--- src/rtl/pc_pkg.sv ---
//------------------------------------------------------------------------------
// pc_pkg : shared op encoding and default widths for the PC sequencer
// Revision: 1.0
//------------------------------------------------------------------------------
`default_nettype none

package pc_pkg;

    localparam int unsigned C_PC_W      = 12;
    localparam int unsigned C_OFF_W     = 8;
    localparam int unsigned C_RAS_DEPTH = 4;

    typedef enum logic [2:0] {
        NEXT   = 3'd0,
        BRANCH = 3'd1,
        JUMP   = 3'd2,
        CALL   = 3'd3,
        RET    = 3'd4
    } pc_op_t;

endpackage

`default_nettype wire

--- src/rtl/pc_ras.sv ---
//------------------------------------------------------------------------------
// pc_ras : LIFO return-address stack with count, full and empty status
// Revision: 1.0
//------------------------------------------------------------------------------
`default_nettype none

module pc_ras #(
    parameter int unsigned DEPTH = 4,
    parameter int unsigned W     = 12,
    parameter int unsigned CNT_W = $clog2(DEPTH + 1)
) (
    input  logic             clock,
    input  logic             reset,
    input  logic             clear_i,
    input  logic             push_i,
    input  logic             pop_i,
    input  logic [W-1:0]     push_data_i,
    output logic [W-1:0]     top_o,
    output logic [CNT_W-1:0] count_o,
    output logic             full_o,
    output logic             empty_o
);

    localparam int unsigned IDX_W = (DEPTH > 1) ? $clog2(DEPTH) : 1;

    logic [W-1:0]     mem_q [DEPTH];
    logic [CNT_W-1:0] count_q;
    logic [CNT_W-1:0] count_d;
    logic [IDX_W-1:0] wr_idx;
    logic [IDX_W-1:0] top_idx;
    logic             full;
    logic             empty;

    assign full    = (count_q == CNT_W'(DEPTH));
    assign empty   = (count_q == '0);
    assign wr_idx  = IDX_W'(count_q);
    assign top_idx = IDX_W'(count_q - 1'b1);

    always_comb begin
        count_d = count_q;
        if (clear_i) begin
            count_d = '0;
        end else if (push_i && !full) begin
            count_d = count_q + 1'b1;
        end else if (pop_i && !empty) begin
            count_d = count_q - 1'b1;
        end
    end

    always_ff @(posedge clock or posedge reset) begin
        if (reset) begin
            count_q <= '0;
        end else begin
            count_q <= count_d;
        end
    end

    // Storage is never reset: entries at or above count are unreachable.
    always_ff @(posedge clock) begin
        if (push_i && !full && !clear_i) begin
            mem_q[wr_idx] <= push_data_i;
        end
    end

    assign top_o   = mem_q[top_idx];
    assign count_o = count_q;
    assign full_o  = full;
    assign empty_o = empty;

endmodule

`default_nettype wire

--- src/rtl/pc_sequencer.sv ---
//------------------------------------------------------------------------------
// pc_sequencer : program counter with relative branch, jump, call and return
// Revision: 1.0
//------------------------------------------------------------------------------
`default_nettype none

module pc_sequencer
    import pc_pkg::*;
#(
    parameter int unsigned PC_W      = C_PC_W,
    parameter int unsigned OFF_W     = C_OFF_W,
    parameter int unsigned RAS_DEPTH = C_RAS_DEPTH
) (
    input  logic                             clock,
    input  logic                             reset,
    input  logic                             start,
    input  logic [PC_W-1:0]                  start_addr,
    input  logic                             advance,
    input  logic [2:0]                       op,
    input  logic                             taken,
    input  logic [OFF_W-1:0]                 offset,
    input  logic [PC_W-1:0]                  target,
    output logic [PC_W-1:0]                  pc_out,
    output logic [$clog2(RAS_DEPTH+1)-1:0]   ras_count,
    output logic                             ras_overflow,
    output logic                             ras_underflow
);

    localparam int unsigned CNT_W = $clog2(RAS_DEPTH + 1);

    logic [PC_W-1:0] pc_q;
    logic [PC_W-1:0] pc_d;
    logic            ovf_q;
    logic            ovf_d;
    logic            unf_q;
    logic            unf_d;

    logic [PC_W-1:0] pc_inc;
    logic [PC_W-1:0] off_ext;
    logic [PC_W-1:0] ras_top;
    logic            ras_push;
    logic            ras_pop;
    logic            ras_clear;
    logic            ras_full;
    logic            ras_empty;

    assign pc_inc  = pc_q + 1'b1;
    assign off_ext = PC_W'($signed(offset));

    always_comb begin
        pc_d      = pc_q;
        ovf_d     = ovf_q;
        unf_d     = unf_q;
        ras_push  = 1'b0;
        ras_pop   = 1'b0;
        ras_clear = 1'b0;
        if (start) begin
            pc_d      = start_addr;
            ovf_d     = 1'b0;
            unf_d     = 1'b0;
            ras_clear = 1'b1;
        end else if (advance) begin
            case (pc_op_t'(op))
                BRANCH: pc_d = taken ? (pc_inc + off_ext) : pc_inc;
                JUMP:   pc_d = target;
                CALL: begin
                    pc_d = target;
                    if (ras_full) begin
                        ovf_d = 1'b1;
                    end else begin
                        ras_push = 1'b1;
                    end
                end
                RET: begin
                    if (ras_empty) begin
                        pc_d  = pc_inc;
                        unf_d = 1'b1;
                    end else begin
                        pc_d    = ras_top;
                        ras_pop = 1'b1;
                    end
                end
                default: pc_d = pc_inc;
            endcase
        end
    end

    always_ff @(posedge clock or posedge reset) begin
        if (reset) begin
            pc_q  <= '0;
            ovf_q <= 1'b0;
            unf_q <= 1'b0;
        end else begin
            pc_q  <= pc_d;
            ovf_q <= ovf_d;
            unf_q <= unf_d;
        end
    end

    pc_ras #(
        .DEPTH (RAS_DEPTH),
        .W     (PC_W),
        .CNT_W (CNT_W)
    ) u_ras (
        .clock       (clock),
        .reset       (reset),
        .clear_i     (ras_clear),
        .push_i      (ras_push),
        .pop_i       (ras_pop),
        .push_data_i (pc_inc),
        .top_o       (ras_top),
        .count_o     (ras_count),
        .full_o      (ras_full),
        .empty_o     (ras_empty)
    );

    assign pc_out        = pc_q;
    assign ras_overflow  = ovf_q;
    assign ras_underflow = unf_q;

endmodule

`default_nettype wire

--- config.mk ---
export PLATFORM = asap7
export DESIGN_NAME = pc_sequencer
export DESIGN_NICKNAME = d
export VERILOG_FILES = /design/src/rtl/pc_pkg.sv /design/src/rtl/pc_ras.sv /design/src/rtl/pc_sequencer.sv
export SDC_FILE = /design/constraint.sdc
export NUM_CORES = 1
export LEC_CHECK = 0
export BUFFER_PORTS_ARGS = -buffer_cell BUFx4_ASAP7_75t_R
export CAP_MARGIN = 40
export CORE_UTILIZATION = 50
export CORNER = BC
export CTS_BUF_LIST = BUFx16f_ASAP7_75t_R
export CTS_CLUSTER_SIZE = 16
export DETAILED_ROUTE_END_ITERATION = 16
export PLACE_DENSITY = 0.74
export SYNTH_ARGS = -nofsm -noshare
export SYNTH_HDL_FRONTEND = slang
export SYNTH_SLANG_ARGS = --single-unit
--- constraint.sdc ---
# times in ps, capacitances in fF
create_clock -name clock -period 315 [get_ports clock]
set_clock_uncertainty 20 [all_clocks]
set_input_delay 63 -clock clock [delete_from_list [all_inputs] [get_ports clock]]
set_output_delay 63 -clock clock [all_outputs]
set_load 0.5 [all_outputs]
==> results of run 1 <==
state kept, by name (all words and copies together), names as in the netlist:
signal         cells
ras_overflow       1
ras_underflow      1
u_ras.count_o      3
pc_out            12
u_ras.mem_q       48
per-layer routing:
layer / routed length (µm) / up-vias
M2: 621 / 3100
M4: 204 / 49
M5: 46 / 0
M1: - / 2201
M6: 0 / 0
M3: 792 / 435
M7: 0 / -
power by group:
part	total (mW)	switching, mW	leakage (nW)	internal (mW)
logic	0.313	0.146	44.2	0.167
registers	0.356	0.0228	8.33	0.333
clock network	0.432	0.161	3.36	0.272
total	1.10	0.329	55.9	0.772
cells in the mapped netlist (all sizes together):
master	number	area, µm²
NAND2	41	3.59
AO221	16	2.33
AND2	16	1.40
NOR3	5	0.802
OA21	34	3.47
OAI21	11	1.28
AOI22	1	0.146
AO32	4	0.467
OA22	1	0.146
AO211	2	0.467
AO22	1	0.146
MAJ	2	0.262
OR2	13	1.14
XOR2	1	0.160
OR3	28	2.46
NAND3	2	0.321
INV	62	2.71
AOI21	6	0.700
OR5	6	0.714
DFFHQN	48	14.0
XNOR2	17	2.77
NOR2	43	3.76
AO21	67	5.86
AO31	2	0.467
OA31	2	0.437
DFFASRHQN	17	6.44
TIEHI	1	0.0437
BUF	41	3.44
AND3	32	2.80
OR4	12	1.22
OA211	28	3.27
AOI211	6	1.05
FA	2	0.408
AND4	8	0.816
AND5	1	0.117
metrics by stage:
stage	hold slack, ps	setup TNS (ps)
after detailed placement	24.7	-79.0
after global routing	22.7	-56.7
final	23.9	-31.3
after global placement	24.6	-59.5
after floorplan	23.1	-114
after CTS	22.6	-24.7
worst register-to-register path, delay by kind of cell, from the launching register on:
| family | cells | stage delay [ps] |
|---|---|---|
| XOR/XNOR | 1 | 32 |
| buffers and inverters | 1 | 22 |
| flip-flops | 1 | 49 |
| AND/OR/NAND/NOR | 3 | 56 |
| AO/OA/AOI/OAI | 4 | 83 |
| adder cells (fa/ha/maj) | 2 | 52 |
area by class of cell:
cell class	instances	area share, %
Clock buffer	9	3.43
Clock inverter	7	0.694
Inverter	62	3.24
Multi-Input combinational cell	410	51.2
Sequential cell	65	24.3
Tap cell	86	2.98
Tie cell	17	0.884
Timing Repair Buffer	112	13.3
repair_timing:
action                                 in CTS  in global routing
hold buffers                                0                  0
setup endpoints to repair                   4                  8
gates resized for setup                     3                  8
endpoints found under the hold margin       0                  0
pin swaps                                   5                 11
setup buffers                               3                 11
kinds of logic (layout without fill, tap and decap cells):
| logic type | Yosys count | count (layout) | synth area share [%] |
|---|---|---|---|
| simple gates | 207 | 207 | 27.5 |
| compound gates | 181 | 181 | 29.1 |
| buf+inv | 103 | 190 | 8.84 |
| other cells | 1 | 17 | 0.0628 |
| xor+xnor | 18 | 18 | 4.21 |
| fa+ha+maj | 4 | 4 | 0.963 |
| flops | 65 | 65 | 29.4 |
worst paths after layout:
kind | endpoint | slack [ps] | cells past startpoint
worst min register to register | u_ras.mem_q[3][11]$_DFFE_PP_ | 26 | 2
min in group asynchronous | pc_out[1]$_DFFE_PP0P_ | 39 | 2
worst min-delay path | pc_out[0]$_DFFE_PP0P_ | 24 | 2
worst max-delay path | pc_out[11]$_DFFE_PP0P_ | -13 | 11
worst max register to register | pc_out[11]$_DFFE_PP0P_ | -13 | 11
max in group asynchronous | pc_out[3]$_DFFE_PP0P_ | 216 | 2
==> flow_metrics.env, run 1 <==
export IMPL_finalWirelength_um=1660
export IMPL_ir_worst_vdd_v=0.00436
export IMPL_hpwl_um=1250
export IMPL_num_rows=43
export IMPL_multi_input_area_um2=43.0
export IMPL_run_status="complete, but fails checks"
export IMPL_cp_cell_sequence="XOR2x2 -> FAx1 -> FAx1 -> BUFx3 -> OR3x1 -> AND3x1 -> OA21x2 -> OA31x2 -> AND3x1 -> OA211x2 -> AO211x2"
export IMPL_critPathRequiredTime_ps=319
export IMPL_failed_checks="negative setup slack"
export IMPL_fin_ws_ps=-12.9
export IMPL_clk_pin_slew_ps=8
export IMPL_fillers=731
export IMPL_m2_usage_pct=25.6
export IMPL_maxClockFrequency_ghz=3.05
export IMPL_cts_root_buffer="BUFx16f"
export IMPL_seqCellArea_um2=20.4
export IMPL_holdCritPathClass="in2reg"
export IMPL_avgRoutedWirePerCell_um=2.17
export IMPL_n_antenna_cell=0
export IMPL_synth_cell_area_um2=69.6
export IMPL_fin_area_um2=84.1
export IMPL_final_common_cell="AO21x1"
export IMPL_syn_to_final_growth_pct=20.8
export IMPL_grt_first_pass_wirelength_um=2570
export IMPL_portBuffers=56
export IMPL_start_util_pct=50.9
export IMPL_postRouteAntennaNets=0
export IMPL_finalHoldViolCount=0
export IMPL_leakage_nw=55.9
export IMPL_fin_cells=768
export IMPL_ys_ff_latch=65
export IMPL_dpl_cell_count=738
export IMPL_firstDrtPassIters=4
export IMPL_grt_most_used_layer="M2"
export IMPL_critPathLaunchType="register"
export IMPL_worst_pin_slew_ps=113
export IMPL_place_gp_congestion=0.585
export IMPL_slew_viol_final=0
export IMPL_yosysSeqAreaShare_pct=29.4
export IMPL_layout_min_cycle_time_ps=328
export IMPL_fin_util_pct=61.5
export IMPL_critical_path_top_delay_family="compound AO/OA/AOI/OAI gates"
export IMPL_dieArea_um2=190
export IMPL_num_vias=5785
export IMPL_clk_latency_ps=37
export IMPL_rsz0062_at_grt="true"
export IMPL_mostFrequentLayoutCells="AO21x1 (67), INVx1 (61), BUFx4 (56)"
export IMPL_cts_sinks=65
export IMPL_end_kind="register"
export IMPL_grt_start_max_net_pins=31
export IMPL_critPathLaunch="pc_out[0]$_DFFE_PP0P_"
export IMPL_yosys_warnings=1
export IMPL_cts_tree="done"
export IMPL_fin_crit_sh_pct=104
export IMPL_arrival_ps=332
export IMPL_h_tree_depth=3
export IMPL_max_slew_margin_pct=64.7
export IMPL_cts_inserted_buffers=9
export IMPL_syn_inst=579
export IMPL_grt_total_usage_pct=10.5
export IMPL_critPathKind="reg2reg"
export IMPL_crit_fanout=6
export IMPL_slowest_stage="DFFASRHQNx1"
export IMPL_chipWidth_um=13.8
export IMPL_use_m3_pct=20.6
export IMPL_nNetsFinal=719
export IMPL_dpl_worst_slack_ps=-25.7
export IMPL_dr_first_iter_drc_count=136
export IMPL_setup_viol=4
export IMPL_cpPeakStageDelay_ps=49
export IMPL_die_h_um=13.8
export IMPL_synthDistinctLibCells=40
export IMPL_pin_count=57
export IMPL_reg2reg_from="pc_out[0]$_DFFE_PP0P_"
export IMPL_viasPerCell=7.53
export IMPL_grt_pass1_vias=5134
export IMPL_syn_avg_cell_area_um2=0.120
export IMPL_drive_above_1_share_pct=36.4
export IMPL_clockBufferDepth=2
export IMPL_worst_path_buf_inv=1
export IMPL_core_area_um2=137
export IMPL_min_from="start_addr[0]"
export IMPL_max_cap_violations=0
export IMPL_grt_use_m4_pct=2.17
export IMPL_grt_overflow_total=0
export IMPL_placed_cell_area_um2=79.0
export IMPL_power_mw=1.10
export IMPL_drc=0
export IMPL_power_per_cell_area_nw_per_um2=13100
No activity file was read; power rests on OpenSTA's default activity.
==> inputs of run 2 (changes only) <==
Settings changed: RECOVER_POWER set to 25, SETUP_SLACK_MARGIN set to 10.0.
==> run 2 against run 1 <==
  * The flow still finishes with violations (negative setup slack)
  * Clock power rose by 6.3%
  * Sequential power barely moved
  * Non-clock buffer count fell by 6
  * Sequential share of layout area rose by 0.15 points
  * Critical path type unchanged
  * Critical endpoint is now pc_out[9]$_DFFE_PP0P_
==> flow_metrics.env, run 2 (same netlist as run 1, synthesis figures left out) <==
export IMPL_run_status="complete, but fails checks"
export IMPL_failed_checks="negative setup slack"
export IMPL_grt_total_usage_pct=10.6
export IMPL_reg2reg_setup_slack_ps=-10
export IMPL_arrival_ps=325
export IMPL_n_antenna_cell=0
export IMPL_start_util_pct=50.9
export IMPL_cp_cell_sequence="BUFx3 -> AND2x4 -> FAx1 -> FAx1 -> BUFx3 -> AND3x1 -> OR4x1 -> OA21x2 -> OA31x2 -> BUFx3 -> AOI211x1 -> AOI21x1 -> AOI22x1"
export IMPL_finalWirelength_um=1670
export IMPL_cts_inserted_buffers=9
export IMPL_grt_pass1_vias=5055
export IMPL_syn_to_final_growth_pct=20.0
export IMPL_fin_util_pct=61.1
export IMPL_slowest_stage="DFFASRHQNx1"
export IMPL_setup_viol=3
export IMPL_drive_above_1_share_pct=35.7
export IMPL_cts_tree="done"
export IMPL_regMostFlops="u_ras.mem_q"
export IMPL_fin_hold_ws_ps=22.8
export IMPL_firstDrtPassIters=4
export IMPL_max_slew_margin_pct=65.7
export IMPL_p_sw_share_pct=29.3
export IMPL_pwr_share_seq_pct=31.7
export IMPL_worst_pin_slew_ps=110
export IMPL_critPathKind="reg2reg"
export IMPL_drc=0
export IMPL_finalHoldViolCount=0
export IMPL_max_cap_violations=0
export IMPL_maxClockFrequency_ghz=3.08
export IMPL_fin_ws_ps=-9.87
export IMPL_postRouteAntennaNets=0
export IMPL_slew_viol_final=0
export IMPL_core_area_um2=137
export IMPL_clk_pin_slew_ps=8
export IMPL_clk_latency_ps=39
export IMPL_holdCritPathClass="in2reg"
export IMPL_cts_hold_buf=0
export IMPL_grt_first_pass_wirelength_um=2580
export IMPL_end_kind="register"
export IMPL_final_common_cell="AO21x1"
export IMPL_critPathRequiredTime_ps=315
export IMPL_dr_first_iter_drc_count=150
export IMPL_dieArea_um2=190
export IMPL_ir_worst_vdd_v=0.00551
export IMPL_worst_path_stages=13
export IMPL_critPathLaunch="pc_out[0]$_DFFE_PP0P_"
export IMPL_fin_crit_sh_pct=103
export IMPL_avgRoutedWirePerCell_um=2.19
export IMPL_combPwrFrac_pct=27.5
export IMPL_cts_root_buffer="BUFx16f"
export IMPL_place_gp_congestion=0.637
export IMPL_portBuffers=56
export IMPL_p_clk_share_pct=40.8
export IMPL_num_rows=43
export IMPL_pin_count=57
export IMPL_worst_path_buf_inv=3
export IMPL_grt_overflow_total=0
export IMPL_nNetsFinal=713
export IMPL_critPathMostFrequentCell="BUFx3"
export IMPL_rsz0062_at_grt="true"
export IMPL_r2r_end="pc_out[9]$_DFFE_PP0P_"
export IMPL_layout_min_cycle_time_ps=325
export IMPL_reg2reg_from="pc_out[0]$_DFFE_PP0P_"
export IMPL_critical_path_top_delay_family="compound AO/OA/AOI/OAI gates"
export IMPL_clockBufferDepth=2
export IMPL_num_vias=5754
export IMPL_h_tree_depth=3
export IMPL_grt_start_max_net_pins=29
export IMPL_cts_sinks=65
export IMPL_crit_fanout=6
export IMPL_largest_register_ffs=48
export IMPL_power_per_cell_area_nw_per_um2=13500
export IMPL_viasPerCell=7.55
export IMPL_die_h_um=13.8
export IMPL_p_sw_mw=0.330
export IMPL_timing_critical_path_to="pc_out[9]$_DFFE_PP0P_"
export IMPL_p_int_mw=0.796
export IMPL_hpwl_um=1240
export IMPL_chipWidth_um=13.8
export IMPL_critPathLaunchType="register"
export IMPL_cpPeakStageDelay_ps=52
export IMPL_ff2ff_path_depth=13
export IMPL_leakage_nw=55.0
export IMPL_mostFrequentLayoutCells="AO21x1 (67), INVx1 (62), BUFx4 (55)"
-- run 2: area by class of cell --
class                           instances  area [µm²]
Inverter                               62        2.71
Clock inverter                          6       0.496
Timing Repair Buffer                  106        10.3
Clock buffer                           10        3.21
Sequential cell                        65        20.4
Multi-Input combinational cell        410        43.2
Tap cell                               86        2.51
Tie cell                               17       0.744
Fill cell                             751        53.1
-- run 2: power by group through the flow --
stage / logic [mW] / registers, mW / clock network, mW
finish: 0.310 / 0.357 / 0.459
floorplan: 0.229 / 0.360 / 0
CTS: 0.306 / 0.357 / 0.461
detailed placement: 0.299 / 0.364 / 0
global route: 0.321 / 0.358 / 0.472
global placement: 0.297 / 0.363 / 0
-- run 2: metrics by stage --
step                      total power, mW  TNS, ps  instances  setup slack (ps)  cell area, µm²
final                                1.13    -27.4        762             -9.87            83.6
after CTS                            1.12    -19.4        759             -6.82            83.3
after global routing                 1.15    -59.7        762             -18.7            83.6
after global placement              0.660    -58.0        738             -21.9            79.0
after detailed placement            0.663    -75.8        738             -25.3            79.0
after floorplan                     0.589     -114        595             -38.4            70.3
-- run 2: metal layers --
| layer | GRT usage [%] | wire (µm) | up-vias |
|---|---|---|---|
| M4 | 2.51 | 224 | 45 |
| M1 | - | - | 2189 |
| M5 | 3.55 | 57 | 2 |
| M3 | 19.7 | 758 | 452 |
| M2 | 26.4 | 630 | 3066 |
| M6 | 0 | 0 | 0 |
| M7 | 0 | 0 | - |
-- run 2: worst min path at each step --
stage / endpoint / slack (ps) / cells after the start / start
detailed placement: u_ras.mem_q[3][11]$_DFFE_PP_ / 25 / 2 / u_ras.mem_q[3][11]$_DFFE_PP_
finish: u_ras.count_o[1]$_DFFE_PP0P_ / 23 / 2 / start
floorplan: u_ras.mem_q[3][0]$_DFFE_PP_ / 23 / 2 / u_ras.mem_q[3][0]$_DFFE_PP_
global placement: u_ras.mem_q[3][0]$_DFFE_PP_ / 25 / 2 / u_ras.mem_q[3][0]$_DFFE_PP_
CTS: u_ras.count_o[1]$_DFFE_PP0P_ / 22 / 2 / start
global route: u_ras.count_o[1]$_DFFE_PP0P_ / 22 / 2 / start
-- run 2: repair_timing --
| item | in CTS | in global routing |
|---|---|---|
| resized for setup | 3 | 1 |
| setup endpoints to repair | 8 | 9 |
| gates cloned | 0 | 0 |
| setup buffers | 5 | 5 |
| pin swaps | 10 | 20 |
==> inputs of run 3 (changes only) <==
Settings changed: ABC_AREA set to 1, ABC_CLOCK_PERIOD_IN_PS set to 315.
==> run 3 against run 2 <==
  * Worst hold slack gained 2.3 ps
  * The flow now finishes without violations
  * Largest cell class unchanged
  * Sequential cell count is the same
  * Critical path depth grew 1
==> flow_metrics.env, run 3 <==
export IMPL_run_status="finished, final reports clean"
export IMPL_setup_viol=0
export IMPL_wirelength_m2_um=557
export IMPL_cp_cell_sequence="XOR2x2 -> FAx1 -> BUFx3 -> NAND2x1 -> AOI21x1 -> OAI21x1 -> NAND2x1 -> AOI21x1 -> INVx2 -> NOR2x1 -> NOR3x1 -> OAI21x1 -> AOI21x1 -> OAI21x1"
export IMPL_end_kind="register"
export IMPL_grt_first_pass_wirelength_um=2440
export IMPL_finalHoldViolCount=0
export IMPL_leakage_nw=49.7
export IMPL_cts_inserted_buffers=9
export IMPL_synth_xor_area_share_pct=4.38
export IMPL_num_vias=5336
export IMPL_max_slew_margin_pct=64.2
export IMPL_clockBufferDepth=2
export IMPL_synth_fa_ha_area_share_pct=0.584
export IMPL_grt_start_max_net_pins=19
export IMPL_synth_compound_area_share_pct=30.9
export IMPL_regMostFlops="u_ras.mem_q"
export IMPL_h_tree_depth=3
export IMPL_slew_viol_final=0
export IMPL_critical_path_top_delay_family="compound AO/OA/AOI/OAI gates"
export IMPL_rsz0062_at_grt="true"
export IMPL_dr_wl_m4_um=139
export IMPL_n_antenna_cell=0
export IMPL_synth_simple_area_share_pct=25.3
export IMPL_syn_avg_cell_area_um2=0.117
export IMPL_yosysMostFrequentCell="INVx1"
export IMPL_syn_to_final_growth_pct=20.4
export IMPL_p_clk_share_pct=31.9
export IMPL_fin_util_pct=61.6
export IMPL_cts_root_buffer="BUFx16f"
export IMPL_yosys_warnings=1
export IMPL_critPathKind="reg2reg"
export IMPL_holdCritPathClass="in2reg"
export IMPL_top_layer="M5"
export IMPL_yosysSeqAreaShare_pct=29.2
export IMPL_grt_overflow_total=0
export IMPL_pwr_share_seq_pct=31.1
export IMPL_worst_path_buf_inv=2
export IMPL_p_int_mw=1.06
export IMPL_cpPeakStageDelay_ps=55
export IMPL_syn_inst=599
export IMPL_synth_comb_area_leader="compound AO/OA/AOI/OAI gates"
export IMPL_postRouteAntennaNets=0
export IMPL_ys_ff_latch=65
export IMPL_finalWirelength_um=1530
export IMPL_dpl_worst_slack_ps=5.16
export IMPL_drc=0
export IMPL_yosysTopAreaCell="DFFHQNx1"
export IMPL_p_sw_mw=0.510
export IMPL_fin_crit_sh_pct=95.0
export IMPL_grt_pass1_vias=5012
export IMPL_synth_cell_area_um2=69.9
export IMPL_ctsResizeCount=0
export IMPL_final_common_cell="INVx1"
export IMPL_async_flop_share_pct=26.2
export IMPL_hpwl_um=1200
export IMPL_cts_sinks=65
export IMPL_max_cap_violations=0
export IMPL_synthTopCellsByCount="INVx1 (101), NOR2x1 (86), AO21x1 (80), DFFHQNx1 (48), NAND2x1 (33)"
export IMPL_power_per_cell_area_nw_per_um2=18600
export IMPL_crit_fanout=4
export IMPL_fin_ws_ps=15.6
export IMPL_critPathRequiredTime_ps=316
export IMPL_num_rows=43
export IMPL_synthDistinctLibCells=35
export IMPL_cts_tree="done"
export IMPL_portBuffers=56
export IMPL_pin_count=57
export IMPL_dieArea_um2=191
export IMPL_drive_above_1_share_pct=26.4
export IMPL_worst_pin_slew_ps=115
export IMPL_combPwrFrac_pct=37.0
export IMPL_clk_pin_slew_ps=8
export IMPL_firstDrtPassIters=4
export IMPL_cts_hold_buf=0
export IMPL_critPathLaunchType="register"
export IMPL_die_h_um=13.8
export IMPL_synth_flop_cell="DFFHQNx1"
export IMPL_viasPerCell=6.81
export IMPL_nNetsFinal=735
export IMPL_ir_worst_vdd_v=0.00568
export IMPL_arrival_ps=301
export IMPL_slowest_stage="DFFASRHQNx1"
export IMPL_layout_min_cycle_time_ps=299
export IMPL_m3_length_um=782
export IMPL_maxClockFrequency_ghz=3.34
export IMPL_synth_top_area_share_pct=20.0
export IMPL_place_gp_congestion=0.582
export IMPL_p_sw_share_pct=32.6
export IMPL_dr_first_iter_drc_count=115
export IMPL_start_util_pct=51.2
export IMPL_grt_total_usage_pct=9.98
export IMPL_fin_setup_tns_ps=0
export IMPL_largest_register_ffs=48
export IMPL_avgRoutedWirePerCell_um=1.95
export IMPL_chipWidth_um=13.8
export IMPL_netlist_top_cells_area="DFFHQNx1 (20%), NOR2x1 (11%), AO21x1 (10%), DFFASRHQNx1 (9.2%), INVx1 (6.3%)"
export IMPL_mostFrequentLayoutCells="INVx1 (103), NOR2x1 (86), AO21x1 (80)"
export IMPL_core_area_um2=137
export IMPL_clk_latency_ps=39
## run 3: kinds of logic (layout without fill, tap and decap cells)
kind of cell	count (synthesis)	after routing
adder cells (fa/ha/maj)	2	2
other	1	17
XOR/XNOR	19	19
AND/OR/NAND/NOR	181	181
flip-flops	65	65
buffers and inverters	132	215
AO/OA/AOI/OAI	199	199
## run 3: worst paths after layout
kind                                             startpoint                          end  slack (ps)  cells after the start
max in group asynchronous                             reset       pc_out[10]$_DFFE_PP0P_         216                      2
worst min register to register  u_ras.mem_q[3][6]$_DFFE_PP_  u_ras.mem_q[3][6]$_DFFE_PP_          25                      2
worst max-delay path                  pc_out[0]$_DFFE_PP0P_       pc_out[10]$_DFFE_PP0P_          16                     14
min in group asynchronous                             reset     ras_overflow$_DFFE_PP0P_          39                      2
worst max register to register        pc_out[0]$_DFFE_PP0P_       pc_out[10]$_DFFE_PP0P_          16                     14
worst min-delay path                         start_addr[11]       pc_out[11]$_DFFE_PP0P_          25                      3
## run 3: timing repair
action                                  in CTS  in global routing
pin swaps                                    3                  7
setup buffers                                5                  5
endpoints found under the setup margin       2                  6
## run 3: layer usage
layer	global-route usage, %	vias up
M1	-	2127
M2	21.6	2861
M3	21.2	298
M4	2.25	50
M5	3.29	0
M6	0	0
M7	0	-
## run 3: area by class of cell
cell class / instances / area (µm²)
inverters: 107 / 4.75
clock inverters: 4 / 0.219
flip-flops and latches: 65 / 20.4
repair buffers: 92 / 8.91
well taps: 86 / 2.51
clock buffers: 12 / 3.85
tie cells: 17 / 0.744
multi-input cells: 401 / 42.7
fillers: 708 / 52.5
## run 3: metrics by stage
| step | power (mW) | cells | hold slack (ps) | instance area (µm²) |
|---|---|---|---|---|
| finish | 1.57 | 784 | 25.0 | 84.2 |
| global placement | 1.05 | 758 | 24.1 | 79.2 |
| CTS | 1.56 | 779 | 24.9 | 83.8 |
| detailed placement | 1.05 | 758 | 24.4 | 79.2 |
| floorplan | 0.955 | 615 | 23.1 | 70.6 |
| global route | 1.61 | 784 | 24.0 | 84.2 |
## run 3: tightest hold or removal path: stages
cell and delay, ps:
BUFx4 16, AOI22x1 8, OAI21x1 5
## run 3: power groups by stage
| stage | sequential [mW] | combinational [mW] | clock (mW) |
|---|---|---|---|
| after floorplan | 0.486 | 0.469 | 0 |
| after global placement | 0.492 | 0.557 | 0 |
| after detailed placement | 0.494 | 0.561 | 0 |
| after CTS | 0.488 | 0.571 | 0.504 |
| after global routing | 0.491 | 0.606 | 0.516 |
| final | 0.487 | 0.580 | 0.501 |
